$ cat config.mk
export PLATFORM = ihp-sg13g2
export DESIGN_NAME = pc_unit
export DESIGN_NICKNAME = d
export VERILOG_FILES = /design/src/rtl/pc_unit.sv
export SDC_FILE = /design/constraint.sdc
export NUM_CORES = 1
export LEC_CHECK = 0
export ABC_AREA = 1
export ABC_CLOCK_PERIOD_IN_PS = 3050
export BUFFER_PORTS_ARGS = -buffer_cell sg13g2_buf_2
export CORE_MARGIN = 24
export CORE_UTILIZATION = 48
export CTS_CLUSTER_SIZE = 6
export DETAILED_ROUTE_END_ITERATION = 6
export HOLD_SLACK_MARGIN = 0.06
export PLACE_DENSITY = 0.79
export SLEW_MARGIN = 20
export SYNTH_ARGS = -nofsm -noshare
export SYNTH_HDL_FRONTEND = slang
export SYNTH_SLANG_ARGS = --single-unit
export TNS_END_PERCENT = 20
$ cat constraint.sdc
create_clock -name clk -period 3.05 [get_ports clk]
set_clock_uncertainty 0.05 [all_clocks]
set_input_delay 0.61 -clock clk [delete_from_list [all_inputs] [get_ports clk]]
set_output_delay 0.61 -clock clk [all_outputs]
set_load 0.01 [all_outputs]
$ cat src/rtl/pc_unit.sv
// Program counter with an internal next-PC selector: sequential, branch, jump,
// jump-register, stall and exception redirects, plus misaligned-target trap and fetch counter.
module pc_unit #(
   parameter int                WIDTH        = 32,
   parameter logic [WIDTH-1:0]  RESET_VECTOR = '0,
   parameter logic [31:0]       EXC_VECTOR   = 32'h0000_0080,
   parameter int                COUNT_W      = 32
) (
   input  logic                clk,
   input  logic                reset,
   input  logic                stall,
   input  logic                branch_taken,
   input  logic [15:0]         branch_offset,
   input  logic                jump,
   input  logic [25:0]         jump_target,
   input  logic                jump_reg,
   input  logic [WIDTH-1:0]    reg_target,
   input  logic                exception,
   output logic [WIDTH-1:0]    pc,
   output logic [WIDTH-1:0]    pc_plus4,
   output logic [WIDTH-1:0]    epc,
   output logic [1:0]          exc_cause,
   output logic                flush,
   output logic [COUNT_W-1:0]  fetch_count
);

   localparam logic [WIDTH-1:0] EXC_PC      = WIDTH'(EXC_VECTOR);
   localparam logic [1:0]       CAUSE_EXT   = 2'd1;
   localparam logic [1:0]       CAUSE_ALIGN = 2'd2;

   // Word offset scaled to a byte displacement and sign-extended to the PC width.
   function automatic logic signed [WIDTH-1:0] branch_disp(input logic signed [15:0] off);
      return {{(WIDTH-18){off[15]}}, off, 2'b00};
   endfunction

   logic signed [WIDTH-1:0]  br_disp;
   logic [WIDTH-1:0]         br_target;
   logic [WIDTH-1:0]         j_target;
   logic                     misaligned;

   logic [WIDTH-1:0]         pc_nxt;
   logic [WIDTH-1:0]         epc_nxt;
   logic [1:0]               cause_nxt;
   logic                     flush_nxt;
   logic [COUNT_W-1:0]       count_nxt;

   assign pc_plus4   = pc + WIDTH'(4);
   assign br_disp    = branch_disp($signed(branch_offset));
   assign br_target  = pc_plus4 + $unsigned(br_disp);
   assign j_target   = {pc_plus4[WIDTH-1:28], jump_target, 2'b00};
   assign misaligned = |reg_target[1:0];

   always_comb begin
      pc_nxt    = pc_plus4;
      epc_nxt   = epc;
      cause_nxt = exc_cause;
      flush_nxt = 1'b0;
      count_nxt = fetch_count + COUNT_W'(1);
      if (exception) begin
         pc_nxt    = EXC_PC;
         epc_nxt   = pc;
         cause_nxt = CAUSE_EXT;
         flush_nxt = 1'b1;
      end else if (stall) begin
         pc_nxt    = pc;
         count_nxt = fetch_count;
      end else if (jump_reg) begin
         flush_nxt = 1'b1;
         if (misaligned) begin
            pc_nxt    = EXC_PC;
            epc_nxt   = pc;
            cause_nxt = CAUSE_ALIGN;
         end else begin
            pc_nxt    = reg_target;
         end
      end else if (jump) begin
         pc_nxt    = j_target;
         flush_nxt = 1'b1;
      end else if (branch_taken) begin
         pc_nxt    = br_target;
         flush_nxt = 1'b1;
      end
   end

   // Single register stage: redirected pc and its flush appear together one edge later.
   always_ff @(posedge clk or posedge reset) begin
      if (reset) begin
         pc          <= RESET_VECTOR;
         epc         <= '0;
         exc_cause   <= '0;
         flush       <= 1'b0;
         fetch_count <= '0;
      end else begin
         pc          <= pc_nxt;
         epc         <= epc_nxt;
         exc_cause   <= cause_nxt;
         flush       <= flush_nxt;
         fetch_count <= count_nxt;
      end
   end

endmodule

======== Word level (Yosys, flattened, before mapping) ========
Cells that the tools add are included.
storage, ports and cells
  memory bits (writable) .................. 0
  output and inout port bits .............. 131
  word-level logic and storage cells ...... 34
  ROM bits ................................ 0
  latch bits .............................. 0
  memories ................................ 0
  bits in registers ....................... 99
cells by class
  magnitude comparators ................... 0
  reduce and logical (&&, ||, !) cells .... 4
  muxes and demuxes ....................... 21
  bitwise operators ....................... 0
  eq/ne operators ......................... 1
  add/sub/neg operators ................... 3
  shift-type cells ........................ 0
  multiply operators ...................... 0
  div/mod/pow operators ................... 0
operators by type and width
  kind                                                              number
  32-bit two-way mux                                                12
  32-bit by 1-bit adder with 32-bit output (second input constant)  1
  32-bit by 3-bit adder with 32-bit output (second input constant)  1
  32-bit adder                                                      1
  2-bit two-way mux                                                 4
  1-bit two-way mux                                                 5
  2-bit nonzero test                                                2
  3-bit AND reduction                                               1
  2-bit by 1-bit != test with 1-bit output (second input constant)  1
  2-bit OR reduction                                                1

======== Logic depth before layout (Yosys ltp) ========
Gate-level depths: netlist of the first run.
  depth in word-level cells ............... 7
  depth in mapped cells ................... 39
  gate-level depth less buffers ........... 38

======== Worst setup path before layout of the first run ========
No wires, ideal clock.
  kind .................................... register to register
  start point ............................. register pc[2]
  end point ............................... register pc[31]
  buffers on the path ..................... 1
  setup time .............................. 0.117 ns
  slack ................................... -0.224 ns
  required time ........................... 2.883 ns
  arrival ................................. 3.107 ns
  cell stages (with the launch flop) ...... 32
  cells stage by stage .................... dfrbpq_1 > buf_8 > nand3_1 > nor2_2 > nand3_1 > nor2_2 > nand2_2 > nor2_2 > nand3_1 > nor2_2 > nand2_2 > nor2_2 > nand4_1 > nand2b_2 > nor3_2 > nand4_1 > xnor2_1 > xnor2_1 > nor3_1 > nor2_1 > nand2_2 > nand2_2 > nand2_2 > nand2_2 > nand2_2 > nand3_1 > nand2_2 > nand2_2 > nand3_1 > nand2_1 > nand2_2 > nand2_2
between the ends
  cells in the longest elaborated chain, start to end .. 7
ends and longest elaborated chain
  what                                      line  text
  from (decl)                               19    output logic [WIDTH-1:0] pc,
  from (signal assigned)                    94    pc <= pc_nxt;
  32-bit by 3-bit adder with 32-bit output  47    assign pc_plus4 = pc + WIDTH'(4);
  named net pc_plus4[25]                    20    output logic [WIDTH-1:0] pc_plus4,
  32-bit adder                              49    assign br_target = pc_plus4 + $unsigned(br_disp);
  32-bit two-way mux                        79    end else if (branch_taken) begin
  32-bit two-way mux                        76    end else if (jump) begin
  32-bit two-way mux                        67    end else if (jump_reg) begin
  32-bit two-way mux                        64    end else if (stall) begin
  32-bit two-way mux                        59    if (exception) begin
The timed path passes the listed nets, and every way through them passes these cells. The select of a mux whose other input is x is not followed.
A chain may end at the register's enable or synchronous reset.

======== Final worst setup path of the first run ========
  start point ............................. register pc[4]
  end point ............................... output pc_plus4[29]
between the ends
  cells in the longest elaborated chain, start to end .. 1
ends and longest elaborated chain
  what                                      line
  32-bit by 3-bit adder with 32-bit output  47
  to (decl)                                 20
No other way between the ends.

==> key figures, run 1 <==
Floorplan
  • Core box area: 22300 sq um
  • FP Rows: 39
  • Die height: 200 um
  • I/O Pins: 212
  • Initial Utilization: 49.5%
  • Die width: 200 um
  • Tapcells: 0
  • Die ar.: 39800 sq um

Synth
  • Netlist cell types: 28
  • Largest cells by area after synthesis: dfrbpq_1, nand2_1, xnor2_1, a21oi_1, o21ai_1
  • Simple-gate share of the synthesized area: 24.9%
  • Area leader, netlist: dfrbpq_1
  • Largest family of logic cells by synthesized area: simple AND/OR/NAND/NOR gates
  • Mux cell area share after synthesis: 0%
  • Post-synthesis xor/xnor area fraction: 9.22%
  • Sequential area share after synthesis: 42.2%
  • Synth Instances: 819
  • Synth Cell Area: 11000 sq um
  • Top cell type's share of synthesized area: 42.2%
  • Yosys warning total: 1
  • Syn_area_per_cell: 13.5 sq um
  • Synthesis-stage register bit count: 95
  • Post-synthesis compound-gate area fraction: 15.7%

Setup path
  • Cell repeated most along the worst path: nor2_2
  • Crit Reg-Reg Endpoint: pc[29]
  • Crit. End Element: output pin
  • Slowest CP cell: dfrbpq_1
  • Required time worst endpoint: 2.39 ns
  • Critical-path cell list: nand3_1, nor2_2, nand3_1, nor2_2, nand2_2, nor2_2, nand3_1, nor2_2, nand2_2, nor2_2, nand4_1, nand2b_2, nor3_2, nand4_1, buf_2, nor2_2, nand2_2, nor2_2, nand2_2, buf_1, buf_2, xnor2_1, buf_2
  • FF-to-FF Start: pc[4]
  • Startpoint types: register
  • Crit path launch: pc[4]
  • Critical path type: reg2out
  • Crit path max-delay family: simple AND/OR/NAND/NOR gates
  • Max FO, Critical Path: 2
  • Max incr delay on CP: 0.18 ns
  • Flop-to-flop setup slack: -0.14 ns
  • CP Buf/Inv Count: 4
  • R2R cell count: 31
  • Crit path DAT: 2.67 ns

Hold path
  • Hold WC Path Type: reg2reg
  • Hold path startpoint: fetch_count[27]
  • Hold Path Depth: 1
  • Sink of the worst hold path: fetch_count[27]

Clocking
  • CTS clock-pin slew for the worst setup and hold paths: 0.03 ns
  • Root Buffer Master: buf_8
  • CTS hold repair buffers: 0
  • TritonCTS sink count: 95
  • CTS Buf Count: 17
  • CTS H-tree depth: 4
  • TritonCTS clock tree: done
  • CTS max path bufs: 2
  • Worst-Skew Late Latency: 0.30 ns

STA
  • Final setup margin: -0.280 ns
  • Highest clock rate: 300 MHz
  • Slew Limit Fails: 0
  • Worst hold slack: 0.234 ns
  • Endpoints failing setup: 15
  • Post-layout min period: 3.33 ns
  • Fin. Hold Viols: 0
  • Max-fanout violation count: 1
  • Worst Max-Slew Pin Slew: 0.482 ns
  • RSZ-0062 raised after global routing: yes
  • Crit share post-route: 109%
  • Max_slew headroom: 80.8%

Placement
  • Placed Area: 13300 sq um
  • Buffers on Ports: 205
  • GP Congestion: 0.576
  • Post-Place Cells: 1088
  • Dpl hpwl: 24.5 mm

Layout
  • Most common cell after layout, fill and taps aside: buf_2
  • Final Instance Area: 14600 sq um
  • Layout Cells excl Fill: 1151
  • Ant. Diodes: 0
  • Area delta synth->final: 32.9%
  • Fraction of layout cells with a size suffix above 1: 26.2%
  • Fin nets: 1233
  • Most frequent cells in the layout: buf_2, buf_1, nand2_1, inv_1, dfrbpq_1

Global route
  • Initial antenna violation count: 0
  • Global-route wire length before repair: 44.9 mm
  • Number of global-route vias before repair: 6527
  • GRT Util Overall: 10.1%
  • GRT overflow: 0
  • Largest net degree at the start of global routing: 17

Drt
  • Routed len/inst: 26.6 um
  • Vias per cell: 5.63
  • WL Metal3: 13.5 mm
  • WL Metal4: 1.05 mm
  • Final ANT Viol Nets: 0
  • Top Layer Used: Metal5
  • Overall routed net length: 30.6 mm
  • DRT Pass-1 Iters: 4
  • Via count: 6485
  • Residual DRC: 0
  • Drt initial violations: 312
  • Metal2 WL: 16.1 mm

Pwr
  • Worst vdd rail ir drop: 0.00444 V
  • Leak: 572 nW
  • Pwr per Cell Area: 263 nW/um^2

Flow run
  • # Max-Cap Violations: 0

Status
  • Outcome: complete, but fails checks
  • Failing checks: fanout limit, setup timing
## metrics by stage
stage | power (mW) | utilization (%) | TNS, ns | setup slack [ns]
floorplan | 2.34 | - | -1.09 | -0.224
global placement | 2.64 | 59.8 | 0 | 0.0658
detailed placement | 2.65 | 59.8 | -0.0244 | -0.0231
CTS | 3.84 | 64.6 | -2.10 | -0.291
global route | 4.00 | 65.7 | -6.54 | -0.522
finish | 3.85 | 65.7 | -2.13 | -0.280
## Yosys cell counts, drive strengths merged
cell,number
xnor2,56
nand3b,2
nand2,163
a21oi,73
a21o,13
nand3,32
a221oi,2
nand4,17
nand2b,26
o21ai,62
nor2b,13
dfrbpq,95
buf,40
or2,4
xor2,14
nor3,9
inv,102
nor2,61
and2,6
tielo,1
a22oi,28
## layer usage
layer   vias up  track usage, %
Metal4        2           0.258
Metal2     2949            24.7
Metal1     3386               -
Metal5        -               0
Metal3      148            16.2
## flip-flops by register name, summed over array words and instances, names as in the netlist
register / flops
exc_cause: 2
epc: 30
flush: 1
pc: 30
fetch_count: 32
## power breakdown
part	internal, mW	switching (mW)
Combinational	0.320	0.426
Clock	0.786	0.378
Sequential	1.86	0.0723
## how the worst max path moves through the flow
stage	end	slack, ns	depth (start not counted)
global route	pc_plus4[29]	-0.52	23
floorplan	pc[31]	-0.22	31
global placement	pc_plus4[31]	0.07	24
finish	pc_plus4[29]	-0.28	23
CTS	pc_plus4[31]	-0.29	24
detailed placement	pc[31]	-0.02	34
## timing repair
action,CTS,global route
setup endpoints to repair,10,28
gates cloned,0,0
setup buffers,27,27
pin swaps,9,21
gates resized for setup,24,30
## logic make-up (layout without fill, tap and decap cells)
| kind of cell | Yosys count | after routing |
|---|---|---|
| other cells | 1 | 6 |
| xor+xnor | 70 | 70 |
| buf+inv | 142 | 469 |
| compound gates | 178 | 178 |
| flops | 95 | 95 |
| simple gates | 333 | 333 |
## final cells by class
| class | count | area (sq um) |
|---|---|---|
| clock buffer | 17 | 749 |
| timing repair buffer | 349 | 3000 |
| clock inverter | 1 | 5.44 |
| multi-input combinational | 581 | 5630 |
| tie | 6 | 43.5 |
| fill | 1153 | 7640 |
| inverter | 102 | 566 |
| sequential | 95 | 4650 |
Note: power is estimated with default switching activity, not from simulation.
==> run 2, diff against run 1 <==
- CORE_ASPECT_RATIO: default -> 0.9
- CORE_MARGIN: 24 -> 30
==> run 2 against run 1 <==
  * The run still ends with fanout limit, setup timing unresolved
  * Critical path type unchanged
  * Clock power barely moved
  * Die area up 12%
  * First-iteration DRC count grew 6.1%
  * Critical path depth increased by 2
  * Largest power group unchanged
==> key figures, run 2 (synthesized netlist as in run 1, its figures left out) <==
Status
  • Outcome: complete, but fails checks (unchanged)
  • Failing checks: fanout limit, setup timing (unchanged)

Global route
  • Largest net degree at the start of global routing: 17 (unchanged)
  • Number of global-route vias before repair: 6398 (was 6527)
  • Metal3 usage: 14.8% (was 16.2%)
  • GR peak layer: Metal2 (unchanged)
  • Metal2 Track Usage GR: 22.0% (was 24.7%)
  • GRT overflow: 0 (unchanged)
  • Metal4 track demand over resource: 0.290% (was 0.258%)
  • Initial antenna violation count: 0 (unchanged)
  • GRT Util Overall: 9.14% (was 10.1%)
  • Global-route wire length before repair: 45.8 mm (was 44.9 mm)

Layout
  • Fraction of layout cells with a size suffix above 1: 24.9% (was 26.2%)
  • Top flop regs: fetch_count: 32 flops, epc: 30 flops, pc: 30 flops (unchanged)
  • Ant. Diodes: 0 (unchanged)
  • Fin nets: 1213 (was 1233)
  • Most common cell after layout, fill and taps aside: buf_2 (unchanged)
  • Layout fillers: 1159 (was 1153)
  • Biggest register: fetch_count (unchanged)
  • Area delta synth->final: 31.1% (was 32.9%)
  • Max reg flops: 32 (unchanged)
  • Most frequent cells in the layout: buf_2, nand2_1, buf_1, inv_1, dfrbpq_1 (was buf_2, buf_1, nand2_1, inv_1, dfrbpq_1)

Setup path
  • R2R cell count: 36 (was 31)
  • Required time worst endpoint: 2.39 ns (about the same)
  • Startpoint types: register (unchanged)
  • Crit Reg-Reg Endpoint: pc[31] (was pc[29])
  • Max FO, Critical Path: 2 (unchanged)
  • Crit path launch: pc[2] (was pc[4])
  • Critical path type: reg2out (unchanged)
  • End point of the critical path: pc_plus4[31] (was pc_plus4[29])
  • Flop-to-flop setup slack: -0.16 ns (was -0.14 ns)
  • FF-to-FF Start: pc[2] (was pc[4])
  • Crit path DAT: 2.70 ns (was 2.67 ns)
  • Crit. End Element: output pin (unchanged)

Drt
  • Via count: 6407 (was 6485)
  • Residual DRC: 0 (unchanged)
  • Overall routed net length: 31.8 mm (was 30.6 mm)
  • Metal2 WL: 16.1 mm (about the same)
  • Final ANT Viol Nets: 0 (unchanged)
  • WL Metal3: 14.2 mm (was 13.5 mm)
  • Drt initial violations: 331 (was 312)
  • Vias per cell: 5.66 (was 5.63)
  • WL Metal4: 1.44 mm (was 1.05 mm)
  • Routed len/inst: 28.1 um (was 26.6 um)
  • DRT Pass-1 Iters: 5 (was 4)

STA
  • Max_slew headroom: 85.3% (was 80.8%)
  • Endpoints failing setup: 13 (was 15)
  • Max-fanout violation count: 1 (unchanged)
  • Fin. Hold Viols: 0 (unchanged)
  • Slew Limit Fails: 0 (unchanged)
  • Highest clock rate: 297 MHz (was 300 MHz)
  • Worst Max-Slew Pin Slew: 0.369 ns (was 0.482 ns)
  • RSZ-0062 raised after global routing: yes (unchanged)
  • Post-layout min period: 3.36 ns (was 3.33 ns)
  • Crit share post-route: 110% (was 109%)
  • Final setup margin: -0.312 ns (was -0.280 ns)

Clocking
  • Worst-Skew Late Latency: 0.30 ns (about the same)
  • CTS Buf Count: 17 (unchanged)
  • CTS max path bufs: 2 (unchanged)
  • CTS clock-pin slew for the worst setup and hold paths: 0.03 ns (about the same)
  • CTS hold repair buffers: 0 (unchanged)
  • CTS H-tree depth: 4 (unchanged)
  • TritonCTS sink count: 95 (unchanged)
  • Root Buffer Master: buf_8 (unchanged)
  • TritonCTS clock tree: done (unchanged)

Pwr
  • Combinational Power Share: 19.3% (was 19.4%)
  • Int Power: 2.97 mW (about the same)
  • Pwr per Cell Area: 265 nW/um^2 (was 263 nW/um^2)
  • Worst vdd rail ir drop: 0.0167 V (was 0.00444 V)
  • Net Sw Frac: 22.5% (was 22.8%)
  • Leak: 585 nW (was 572 nW)
  • Total power: 3.83 mW (was 3.85 mW)
  • Part of the power in registers: 50.6% (was 50.4%)
  • Clock power share: 30.0% (was 30.3%)
  • P_sw: 0.863 mW (was 0.876 mW)

Flow run
  • # Max-Cap Violations: 0 (unchanged)

Hold path
  • Hold Path Depth: 1 (unchanged)
  • Hold WC Path Type: reg2reg (unchanged)

Floorplan
  • Tapcells: 0 (unchanged)
  • Die height: 204 um (was 200 um)
  • Core box area: 22300 sq um (about the same)
  • Initial Utilization: 49.5% (about the same)
  • FP Rows: 37 (was 39)
  • Die width: 220 um (was 200 um)
  • Die ar.: 44800 sq um (was 39800 sq um)
  • I/O Pins: 212 (unchanged)

Placement
  • Dpl hpwl: 26.4 mm (was 24.5 mm)
  • Setup WS pre-CTS: -0.126 ns (was -0.0231 ns)
  • GP Congestion: 0.603 (was 0.576)
  • Buffers on Ports: 205 (unchanged)
[run 2: cell count changes in the layout (fill, tap and decap cells not counted), moves of 2 or more]
cell     delta
buf_1      -20
buf_2       -2
inv_1       +2
inv_2       -2
nand2_1    +13
nand2_2    -13
nor2_1      +3
nor2_2      -3
[run 2: cell type report]
cell class / count / area (sq um) / share of cell area [%]
clock buffer: 17 / 749 / 5.18
clock inverter: 1 / 5.44 / 0.0377
inverter: 102 / 562 / 3.89
multi-input combinational: 581 / 5570 / 38.5
sequential: 95 / 4650 / 32.2
tie: 6 / 43.5 / 0.301
timing repair buffer: 329 / 2870 / 19.9
[run 2: worst min path at each step]
stage | start | to | slack (ns)
2_1_floorplan | fetch_count[31] | fetch_count[31] | 0.24
6_report | fetch_count[31] | fetch_count[31] | 0.23
5_1_grt | fetch_count[26] | fetch_count[26] | 0.25
3_5_place_dp | fetch_count[31] | fetch_count[31] | 0.22
3_3_place_gp | fetch_count[31] | fetch_count[31] | 0.22
4_1_cts | fetch_count[31] | fetch_count[31] | 0.23
[run 2: critical path, cell delays in order, from the launching register on]
cell and delay (ns):
dfrbpq_1 0.19, nand3_1 0.14, nor2_2 0.09, nand3_1 0.09, buf_4 0.10, nor2_2 0.06, nand2_2 0.06, nor2_2 0.07
nand3_1 0.13, nor2_2 0.10, nand2_2 0.06, nor2_2 0.07, nand4_1 0.11, nand2b_2 0.15, nor3_2 0.09, nand4_1 0.11
buf_2 0.11, nor2_2 0.07, nand2_2 0.06, nor2_2 0.08, nand2_2 0.06, nor2_2 0.06, nand2_1 0.06, xnor2_1 0.11
inv_1 0.05, buf_2 0.09
[run 2: layer usage]
metal | vias to the layer above | share of wire (%)
Metal5 | - | 0.25
Metal4 | 2 | 4.5
Metal3 | 178 | 45
Metal2 | 2882 | 51
Metal1 | 3345 | -
[run 2: power groups by stage]
stage / Combinational [mW] / Sequential [mW] / Clock (mW)
6_report: 0.741 / 1.94 / 1.15
5_1_grt: 0.824 / 1.95 / 1.22
4_1_cts: 0.732 / 1.94 / 1.17
3_5_place_dp: 0.723 / 1.95 / 0
3_3_place_gp: 0.706 / 1.94 / 0
2_1_floorplan: 0.369 / 1.98 / 0
[run 2: metrics by stage]
| stage | TNS [ns] | instances | instance area, sq um | util [%] | hold WS, ns |
|---|---|---|---|---|---|
| floorplan | -1.09 | 824 | 11100 | - | 0.235 |
| finish | -1.95 | 1131 | 14500 | 64.9 | 0.226 |
| global route | -6.97 | 1131 | 14500 | 64.9 | 0.252 |
| CTS | -1.82 | 1121 | 14300 | 64.0 | 0.230 |
| detailed placement | -0.491 | 1095 | 13400 | 60.1 | 0.222 |
| global placement | -0.0364 | 1095 | 13400 | 60.1 | 0.219 |
[run 2: what timing repair did]
| item | in CTS | in global routing |
|---|---|---|
| pin swaps | 4 | 5 |
| setup buffers | 8 | 10 |
| setup endpoints to repair | 14 | 26 |
| gates resized for setup | 10 | 25 |
